## src/rtl/fetch_pc_unit_pkg.sv

```systemverilog
// Shared constants and next-PC select encoding for the fetch stage.
package fetch_pc_unit_pkg;

   localparam logic [31:0] PC_RESET_DEFAULT = 32'h0000_3000;
   localparam logic [31:0] NOP_INSTR        = 32'h0000_0000;

   typedef enum logic [1:0] {
      SEQ  = 2'd0,
      BR   = 2'd1,
      JIMM = 2'd2,
      JREG = 2'd3
   } npc_sel_e;

endpackage

```

## src/rtl/fetch_pc_unit_npc_select.sv

```systemverilog
// Combinational next-PC target generation and priority select.
module npc_select
   import fetch_pc_unit_pkg::*;
(
   input  logic [31:0] pc_f_i,
   input  logic [31:0] pc_d_i,
   input  logic [31:0] npc_reg_i,
   input  logic        jump_reg_i,
   input  logic        jump_and_link_reg_i,
   input  logic        jump_imm_i,
   input  logic        branch_taken_i,
   input  logic [25:0] instr_imm_i,
   output logic [31:0] npc_o
);

   npc_sel_e    sel;
   logic [31:0] pc_d_plus4;
   logic [31:0] seq_target;
   logic [31:0] br_target;
   logic [31:0] jimm_target;

   assign pc_d_plus4  = pc_d_i + 32'd4;
   assign seq_target  = pc_f_i + 32'd4;
   assign br_target   = pc_d_plus4 + {{14{instr_imm_i[15]}}, instr_imm_i[15:0], 2'b00};
   assign jimm_target = {pc_d_plus4[31:28], instr_imm_i, 2'b00};

   // Decode keeps these exclusive; priority only makes overlap deterministic.
   always_comb begin
      sel = SEQ;
      if (jump_reg_i || jump_and_link_reg_i) sel = JREG;
      else if (jump_imm_i)                   sel = JIMM;
      else if (branch_taken_i)               sel = BR;
   end

   always_comb begin
      npc_o = seq_target;
      unique case (sel)
         SEQ:  npc_o = seq_target;
         BR:   npc_o = br_target;
         JIMM: npc_o = jimm_target;
         JREG: npc_o = npc_reg_i;
         default: npc_o = seq_target;
      endcase
   end

endmodule

```

## src/rtl/fetch_pc_unit.sv

```systemverilog
// Fetch PC register and IF/ID pipeline register with stall and redirect.
// Build option DELAY_SLOT_EN: keep the delay-slot instruction instead of squashing it.
module fetch_pc_unit
   import fetch_pc_unit_pkg::*;
#(
   parameter logic [31:0] RESET_PC = PC_RESET_DEFAULT
) (
   input  logic        clk,
   input  logic        reset,
   input  logic        stall_d,
   input  logic        jump_reg,
   input  logic        jump_and_link_reg,
   input  logic [31:0] npc_reg,
   input  logic        jump_imm,
   input  logic        branch_taken,
   input  logic [25:0] instr_d_imm,
   input  logic [31:0] instr_f,
   output logic [31:0] pc_f,
   output logic [31:0] instr_d,
   output logic [31:0] pc_d,
   output logic [31:0] pc8_d,
   output logic        redirect_d,
   output logic        pc_misaligned_f
);

   logic [31:0] pc_f_q;
   logic [31:0] instr_d_q;
   logic [31:0] pc_d_q;
   logic [31:0] npc;
   logic        redirect_req;

   npc_select u_npc_select (
      .pc_f_i              (pc_f_q),
      .pc_d_i              (pc_d_q),
      .npc_reg_i           (npc_reg),
      .jump_reg_i          (jump_reg),
      .jump_and_link_reg_i (jump_and_link_reg),
      .jump_imm_i          (jump_imm),
      .branch_taken_i      (branch_taken),
      .instr_imm_i         (instr_d_imm),
      .npc_o               (npc)
   );

   assign redirect_req = jump_reg | jump_and_link_reg | jump_imm | branch_taken;
   // Reset discards any pending redirect, so it is never reported during reset.
   assign redirect_d   = ~reset & ~stall_d & redirect_req;

   always_ff @(posedge clk) begin
      if (reset) begin
         pc_f_q    <= RESET_PC;
         instr_d_q <= NOP_INSTR;
         pc_d_q    <= RESET_PC;
      end else if (!stall_d) begin
         pc_f_q <= npc;
         pc_d_q <= pc_f_q;
`ifdef DELAY_SLOT_EN
         instr_d_q <= instr_f;
`else
         instr_d_q <= redirect_d ? NOP_INSTR : instr_f;
`endif
      end
   end

   assign pc_f            = pc_f_q;
   assign instr_d         = instr_d_q;
   assign pc_d            = pc_d_q;
   assign pc8_d           = pc_d_q + 32'd8;
   assign pc_misaligned_f = |pc_f_q[1:0];

endmodule

```

## config.mk

```make
export PLATFORM = asap7
export DESIGN_NAME = fetch_pc_unit
export DESIGN_NICKNAME = d
export VERILOG_FILES = /design/src/rtl/fetch_pc_unit_pkg.sv /design/src/rtl/fetch_pc_unit_npc_select.sv /design/src/rtl/fetch_pc_unit.sv
export SDC_FILE = /design/constraint.sdc
export NUM_CORES = 1
export LEC_CHECK = 0
export ABC_AREA = 0
export BUFFER_PORTS_ARGS = -buffer_cell BUFx2_ASAP7_75t_R
export CELL_PAD_IN_SITES_DETAIL_PLACEMENT = 1
export CELL_PAD_IN_SITES_GLOBAL_PLACEMENT = 2
export CORE_ASPECT_RATIO = 0.5
export CORE_MARGIN = 2.5
export CORE_UTILIZATION = 37
export CORNER = WC
export DETAILED_ROUTE_END_ITERATION = 10
export GPL_ROUTABILITY_DRIVEN = 0
export PLACE_DENSITY_LB_ADDON = 0.3
export SLEW_MARGIN = 25
export SYNTH_ARGS = -nofsm -noshare
export SYNTH_HDL_FRONTEND = slang
export SYNTH_SLANG_ARGS = --single-unit
```

## constraint.sdc

```tcl
# times in ps, capacitances in fF
create_clock -name clk -period 1650 [get_ports clk]
set_clock_uncertainty 20 [all_clocks]
set_input_delay 82.5 -clock clk [delete_from_list [all_inputs] [get_ports clk]]
set_output_delay 82.5 -clock clk [all_outputs]
set_load 0.5 [all_outputs]
```

==> results of run 1 <==
## sequential cells by signal (all words and copies together), names as in the netlist
name / count
pc_f: 32
instr_d: 32
pc_d: 32
## worst paths after layout
| check | start | to | slack (ps) | depth (start not counted) |
|---|---|---|---|---|
| setup / recovery | pc_d[3]$_SDFFE_PP0N_ | pc_f[31]$_SDFFE_PP0N_ | 659 | 12 |
| hold / removal | reset | pc_f[4]$_SDFFE_PP0N_ | 20 | 2 |
| setup reg to reg | pc_d[3]$_SDFFE_PP0N_ | pc_f[31]$_SDFFE_PP0N_ | 659 | 12 |
| hold reg to reg | pc_f[0]$_SDFFE_PP0P_ | pc_f[0]$_SDFFE_PP0P_ | 95 | 2 |
## area by class of cell
| type | count | area (µm²) |
|---|---|---|
| fill | 2316 | 197 |
| multi-input combinational | 788 | 85.4 |
| clock buffer | 9 | 1.57 |
| timing repair buffer | 235 | 17.5 |
| sequential | 96 | 28.0 |
| clock inverter | 7 | 1.94 |
| inverter | 123 | 5.42 |
| tap | 121 | 3.53 |
## power groups by stage
stage	clock, W	sequential [W]	combinational [W]
5_1_grt	0.0000449	0.0000628	0.0000578
3_5_place_dp	0	0.0000645	0.0000550
3_3_place_gp	0	0.0000644	0.0000547
4_1_cts	0.0000430	0.0000625	0.0000552
6_report	0.0000424	0.0000625	0.0000548
2_1_floorplan	0	0.0000622	0.0000454
## metrics by stage
step                      setup WS [ps]  total power, W  cells
after floorplan                     715        0.000108   1137
after global placement              680        0.000119   1362
after detailed placement            668        0.000120   1362
after CTS                           663        0.000161   1378
after global routing                632        0.000166   1379
final                               659        0.000160   1379
## worst max-delay path: stages, from the launching register on
cell and delay [ps]:
DFFHQNx1 164, OR5x1 161, OR4x1 130, OR2x2 60
AND2x2 35, XNOR2x2 57, NOR3x1 30, OA211x2 63
OR5x1 80, AOI21x1 22, XNOR2x2 55, AO221x1 42
OA211x2 56
## metal layers
layer	part of all wire	wire length, µm
M6	0	0
M3	0.49	1960
M7	0	0
M4	0.070	280
M5	0.079	316
M2	0.36	1440
## synthesized netlist by cell type (all sizes together)
library cell  count
AO32              4
OR5              10
XNOR2            83
OR4              25
AND4              6
NAND3             4
OA222             2
AND2            100
MAJ               3
AO21             89
OA22              2
AOI21            18
OR3              60
NOR3              9
AO211             1
AO221            28
AO22              5
FA                1
NOR2             35
OA31              4
OA21             42
OAI21            26
INV             123
AOI211            8
DFFHQN           96
NAND2            63
OA211            72
XOR2              9
BUF             130
OR2              39
AND3             39
AO31              1
## cell families (layout without fill, tap and decap cells)
family | Yosys count | after routing | synth area share
simple gates | 390 | 390 | 0.279
fa+ha+maj | 4 | 4 | 0.00466
flops | 96 | 96 | 0.218
compound gates | 302 | 302 | 0.267
buf+inv | 253 | 374 | 0.116
xor+xnor | 92 | 92 | 0.115
==> results.json, run 1 <==
{
  "hpwl_mm": 3.20,
  "io-pin-count": 227,
  "drive_gt1_frac": 0.486,
  "via_per_inst": 7.70,
  "finalHoldViolations": 0,
  "max-slew-margin-rel": 0.288,
  "area_delta_synth_final_pct": 11.8,
  "synth_area_leader_cell": "DFFHQNx1",
  "crit_arrival_ps": 1051,
  "cts-root-buf": "BUFx8",
  "final_common_cell": "BUFx2",
  "drv_slew": 0,
  "synthCells": 1137,
  "ant_nets": 0,
  "cp_max_fo": 18,
  "synth_top_area_share": 0.218,
  "synth_seq_area_share": 0.218,
  "diodes": 0,
  "cts_hold_buf": 0,
  "grt_pass1_vias": 10246,
  "fin_area_um2": 143,
  "dieArea_um2": 569,
  "rows": 48,
  "tns_ps": 0,
  "status": "finished clean",
  "power_frac_comb": 0.343,
  "power-per-cell-area_nw_per_um2": 1110,
  "clock_sinks": 96,
  "via_count": 10612,
  "grt_max_degree": 72,
  "globalRoutem2Util": 0.164,
  "grt_pass1_wl_mm": 5.86,
  "drtPass1Iterations": 4,
  "path_class": "reg2reg",
  "cts_setup_buffers": 0,
  "path_clk_slew_ps": 32,
  "clockBufferDepth": 2,
  "coreArea_um2": 340,
  "post-route-util": 0.421,
  "placed_cell_area_um2": 139,
  "p_sw_frac": 0.334,
  "drt_iter0_markers": 183,
  "fin_crit_ps": 991,
  "grt.m4_usage": 0.0240,
  "worst_setup_path_start_kind": "register",
  "fmax_mhz": 1010,
  "rsz0062_at_grt": "no",
  "routed_wl_mm": 3.99,
  "tightest_slew_ps": 228,
  "leakage_nw": 1760,
  "synthTopCellsByArea": "DFFHQNx1, XNOR2x2, BUFx2",
  "grt_use_total": 0.0823,
  "p_switching_w": 0.0000533,
  "fin_crit_sh": 0.600,
  "worstSetupEndpointType": "register",
  "final_cell_mix": "BUFx2, INVx1, AND2x2",
  "m3_usage": 0.174,
  "die-width_um": 31.3,
  "gr-max-usage-layer": "M3",
  "grt_overflow": 0,
  "post_drt_wl_per_cell_um": 2.89,
  "h-tree-depth": 3,
  "ys_ff_latch": 96,
  "hp-class": "in2reg",
  "fin_nets": 1351,
  "seq_power_share": 0.392,
  "port_buffers": 226,
  "cts_tree": "built",
  "synth_area_um2": 128,
  "cts_resized": 0,
  "worstPathRequired_ps": 1711,
  "irDropWorstVdd_mv": 0.414,
  "maxCapViolCount": 0,
  "die_h_um": 18.2,
  "synth.net_count": 1235,
  "floorplan.initialDensity": 0.377,
  "setup_viol": 0,
  "yosys_warnings": 1,
  "hold_slack_ps": 20.3,
  "ys_types": 33,
  "cts_buffers": 9,
  "drcViolationCount": 0,
  "synth.avg_cell_area_um2": 0.113,
  "clock_latency_ps": 85,
  "pwr-share-clk": 0.265,
  "p_int_w": 0.000105
}
No activity file was read; power rests on OpenSTA's default activity.
==> inputs of run 2 (changes only) <==
Settings changed: CORE_UTILIZATION 37 to 34.
Clock period 1650 ps to 974 ps, I/O delays scaled along.
==> results.json, run 2 (synthesis results as in run 1) <==
{
  "die-width_um": 32.5,
  "cp_max_fo": 12,
  "cts_buffers": 9,
  "crit_arrival_ps": 977,
  "floorplan.initialDensity": 0.347,
  "drv_slew": 0,
  "die_h_um": 18.7,
  "drcViolationCount": 0,
  "rows": 50,
  "drive_gt1_frac": 0.506,
  "cts-root-buf": "BUFx8",
  "grt_max_degree": 56,
  "clockBufferDepth": 2,
  "dieArea_um2": 608,
  "worstPathRequired_ps": 1036,
  "worst_setup_path_start_kind": "register",
  "hpwl_mm": 3.31,
  "max-slew-margin-rel": 0.387,
  "post_drt_wl_per_cell_um": 2.89,
  "fin_crit_sh": 0.939,
  "clock_sinks": 96,
  "io-pin-count": 227,
  "coreArea_um2": 370,
  "clock_latency_ps": 86,
  "via_per_inst": 7.59,
  "grt_pass1_wl_mm": 6.08,
  "grt_overflow": 0,
  "setup_viol": 0,
  "irDropWorstVdd_mv": 0.868,
  "dpl.cell_count": 1381,
  "rsz0062_at_grt": "no",
  "via_count": 10894,
  "worstSetupEndpointType": "register",
  "port_buffers": 226,
  "drt_iter0_markers": 240,
  "path_clk_slew_ps": 33,
  "area_delta_synth_final_pct": 15.2,
  "drtPass1Iterations": 4,
  "fin_nets": 1402,
  "cts_tree": "built",
  "maxCapViolCount": 0,
  "fin_crit_ps": 914,
  "cts_resized": 0,
  "grt_pass1_vias": 10396,
  "ant_nets": 0,
  "grt_use_total": 0.0803,
  "routed_wl_mm": 4.14,
  "hp-class": "in2reg",
  "power-per-cell-area_nw_per_um2": 1850,
  "fmax_mhz": 1090,
  "final_common_cell": "BUFx2",
  "tns_ps": 0,
  "h-tree-depth": 3,
  "tightest_slew_ps": 196,
  "leakage_nw": 1820,
  "status": "finished clean",
  "diodes": 0,
  "final_cell_mix": "BUFx2, INVx1, AND2x2",
  "finalNonFillerCells": 1435,
  "path_class": "reg2reg",
  "finalHoldViolations": 0
}
==> run 2: cell count changes in the layout (fill, tap and decap cells not counted), sizes merged <==
cell and change:
CKINVDC +1, BUF +51, INV -1
==> run 2: layout make-up <==
class | instances | area [µm²]
clock inverter | 7 | 2.17
sequential | 96 | 28.0
fill | 2452 | 222
timing repair buffer | 286 | 21.5
inverter | 123 | 5.44
multi-input combinational | 788 | 85.4
clock buffer | 9 | 1.57
tap | 126 | 3.67
==> run 2: repair_timing <==
action / in CTS / in global routing
setup buffers: 0 / 0
hold buffers: 36 / 0
endpoints found under the hold margin: 36 / 0
==> run 2: worst max-delay path: stages (launching register included) <==
cell,delay [ps]
DFFHQNx1,124
OR5x1,131
OR4x1,129
OR2x2,61
AND2x2,35
XNOR2x2,57
NOR3x1,28
OA211x2,61
OR5x1,80
AOI21x1,23
XNOR2x2,56
AO221x1,42
OA211x2,56
==> run 2: path summary, 6_finish.rpt <==
| path | start | to | slack, ps | depth (start not counted) |
|---|---|---|---|---|
| worst max-delay path | pc_d[2]$_SDFFE_PP0N_ | pc_f[31]$_SDFFE_PP0N_ | 60 | 12 |
| worst min-delay path | npc_reg[23] | pc_f[23]$_SDFFE_PP0N_ | 8 | 4 |
| worst max register to register | pc_d[2]$_SDFFE_PP0N_ | pc_f[31]$_SDFFE_PP0N_ | 60 | 12 |
| worst min register to register | pc_f[0]$_SDFFE_PP0P_ | pc_f[0]$_SDFFE_PP0P_ | 92 | 2 |
==> run 2: power breakdown <==
part	leakage (nW)	switching [W]	total [W]	internal [W]
Sequential	266	0.00000662	0.000105	0.0000978
Clock	46.1	0.0000423	0.0000723	0.0000300
Combinational	1510	0.0000430	0.0000959	0.0000514
Total	1820	0.0000919	0.000273	0.000179
==> run 2: per-layer routing <==
metal / routed length [µm] / vias to the layer above / global-route usage
M7: 0 / - / 0
M6: 0 / 0 / 0
M5: 254 / 0 / 0.0252
M4: 276 / 199 / 0.0240
M3: 2070 / 539 / 0.176
M2: 1540 / 5993 / 0.161
M1: - / 4163 / -
==> run 2: stage by stage <==
stage                     hold WS [ps]  worst slack [ps]  total power, W   util  instance area (µm²)
after floorplan                   23.5              38.8        0.000181      -                  128
after global placement            77.6              76.1        0.000202  0.380                  140
after detailed placement          77.1              68.7        0.000202  0.381                  141
after CTS                         5.09              63.9        0.000275  0.398                  147
after global routing              4.54              40.0        0.000283  0.400                  148
final                             8.18              59.8        0.000273  0.400                  148
==> inputs of run 3 (changes only) <==
Settings changed: CORE_MARGIN 2.5 to 0.5.
==> results.json, run 3 (synthesis results as in run 1) <==
{
  "worstSetupEndpointType": "register",
  "fmax_mhz": 1090,
  "post_drt_wl_per_cell_um": 2.55,
  "fin_nets": 1402,
  "h-tree-depth": 3,
  "worst_setup_path_start_kind": "register",
  "drt_iter0_markers": 223,
  "route.m4.wl_um": 235,
  "hp-class": "in2reg",
  "drv_slew": 0,
  "fin_crit_sh": 0.944,
  "routed_wl_mm": 3.66,
  "rows": 50,
  "crit_family": "simple AND/OR/NAND/NOR gates",
  "ant_nets": 0,
  "port_buffers": 226,
  "r2r_slack_ps": 54,
  "worstRegToRegCells": 12,
  "wl_m2_mm": 1.47,
  "setup_viol": 0,
  "r2r-end": "pc_f[31]$_SDFFE_PP0N_",
  "area_delta_synth_final_pct": 14.9,
  "min_to": "pc_f[0]$_SDFFE_PP0P_",
  "cts-root-buf": "BUFx8",
  "clock_sinks": 96,
  "cts_buffers": 9,
  "final_common_cell": "BUFx2",
  "finalHoldViolations": 0,
  "cp_max_fo": 6,
  "slowest_stage": "DFFHQNx1",
  "worstHoldStart": "npc_reg[0]",
  "die_h_um": 14.7,
  "path_clk_slew_ps": 33,
  "post-route-util": 0.399,
  "fill_cells": 2432,
  "grt_max_degree": 68,
  "floorplan.initialDensity": 0.347,
  "status": "finished clean",
  "grt_pass1_wl_mm": 5.48,
  "cts_setup_buffers": 0,
  "die-width_um": 28.5,
  "irDropWorstVdd_mv": 0.777,
  "crit_arrival_ps": 979,
  "coreArea_um2": 370,
  "hpwl_mm": 2.87,
  "diodes": 0,
  "wl_m3_mm": 1.82,
  "maxCapViolCount": 0,
  "tightest_slew_ps": 229,
  "min_path_cells": 3,
  "dieArea_um2": 419,
  "cts_tree": "built",
  "cp.depth": 12,
  "drcViolationCount": 0,
  "max-slew-margin-rel": 0.285,
  "tns_ps": 0,
  "leakage_nw": 1820,
  "grt_pass1_vias": 10433,
  "drive_gt1_frac": 0.505,
  "grt_overflow": 0,
  "rsz0062_at_grt": "no",
  "via_count": 10865,
  "power-per-cell-area_nw_per_um2": 1880,
  "critPathBufInv": 0,
  "cts_resized": 0,
  "reg2reg_from": "pc_f[2]$_SDFFE_PP0N_",
  "max_stage_delay_ps": 112,
  "crit_top_cell": "OR5x1",
  "via_per_inst": 7.57,
  "clock_latency_ps": 84,
  "final_cell_mix": "BUFx2, INVx1, AND2x2",
  "io-pin-count": 227,
  "drtPass1Iterations": 7,
  "clockBufferDepth": 2,
  "grt_use_total": 0.105,
  "worstPathCellList": "OR5x1 -> OR5x1 -> OR4x1 -> OR5x1 -> OR2x2 -> OR4x1 -> OR2x2 -> OR3x1 -> OR3x1 -> XNOR2x1 -> AO221x1 -> OA211x2",
  "worstPathRequired_ps": 1034,
  "fin_crit_ps": 920,
  "path_class": "reg2reg"
}
run 3: worst max path at each step:
stage / startpoint / to
6_report: pc_f[2]$_SDFFE_PP0N_ / pc_f[31]$_SDFFE_PP0N_
5_1_grt: pc_f[2]$_SDFFE_PP0N_ / pc_f[31]$_SDFFE_PP0N_
4_1_cts: pc_f[2]$_SDFFE_PP0N_ / pc_f[31]$_SDFFE_PP0N_
3_5_place_dp: pc_f[2]$_SDFFE_PP0N_ / pc_f[31]$_SDFFE_PP0N_
3_3_place_gp: pc_f[2]$_SDFFE_PP0N_ / pc_f[31]$_SDFFE_PP0N_
2_1_floorplan: pc_d[2]$_SDFFE_PP0N_ / pc_f[31]$_SDFFE_PP0N_
run 3: worst reg2reg max path, stage delays in order, from the launching register on:
cell,delay (ps)
DFFHQNx1,112
OR5x1,95
OR5x1,87
OR4x1,84
OR5x1,92
OR2x2,53
OR4x1,68
OR2x2,44
OR3x1,62
OR3x1,61
XNOR2x1,35
AO221x1,46
OA211x2,56
run 3: layout make-up:
| class | instances | area (µm²) | area share |
|---|---|---|---|
| Multi-Input combinational cell | 788 | 85.4 | 0.579 |
| Sequential cell | 96 | 28.0 | 0.190 |
| Timing Repair Buffer | 286 | 21.3 | 0.144 |
| Inverter | 123 | 5.42 | 0.0368 |
| Tap cell | 126 | 3.67 | 0.0249 |
| Clock buffer | 10 | 2.01 | 0.0137 |
| Clock inverter | 6 | 1.59 | 0.0108 |
run 3: timing repair:
action / in CTS / in global routing
endpoints found under the setup margin: 0 / 0
hold buffers: 34 / 0
endpoints found under the hold margin: 34 / 0
run 3: where the power goes:
group | leakage, nW | total [W] | internal, W | switching (W)
clock network | 53.7 | 0.0000776 | 0.0000372 | 0.0000403
registers | 266 | 0.000104 | 0.0000978 | 0.00000616
logic | 1500 | 0.0000957 | 0.0000513 | 0.0000429
run 3: through the flow:
step	area [µm²]	setup WS (ps)	std cells	power, W	hold WS (ps)
after floorplan	128	38.8	1137	0.000181	23.5
after global routing	147	36.3	1435	0.000287	1.21
after global placement	141	75.3	1383	0.000201	77.9
final	147	54.5	1435	0.000278	4.19
after detailed placement	141	65.0	1385	0.000202	75.8
after CTS	147	58.9	1435	0.000280	1.43
run 3: layer usage:
| metal | global-route usage | part of all wire |
|---|---|---|
| M3 | 0.223 | 0.50 |
| M7 | 0 | 0 |
| M4 | 0.0228 | 0.064 |
| M5 | 0.0242 | 0.037 |
| M6 | 0 | 0 |
| M2 | 0.236 | 0.40 |
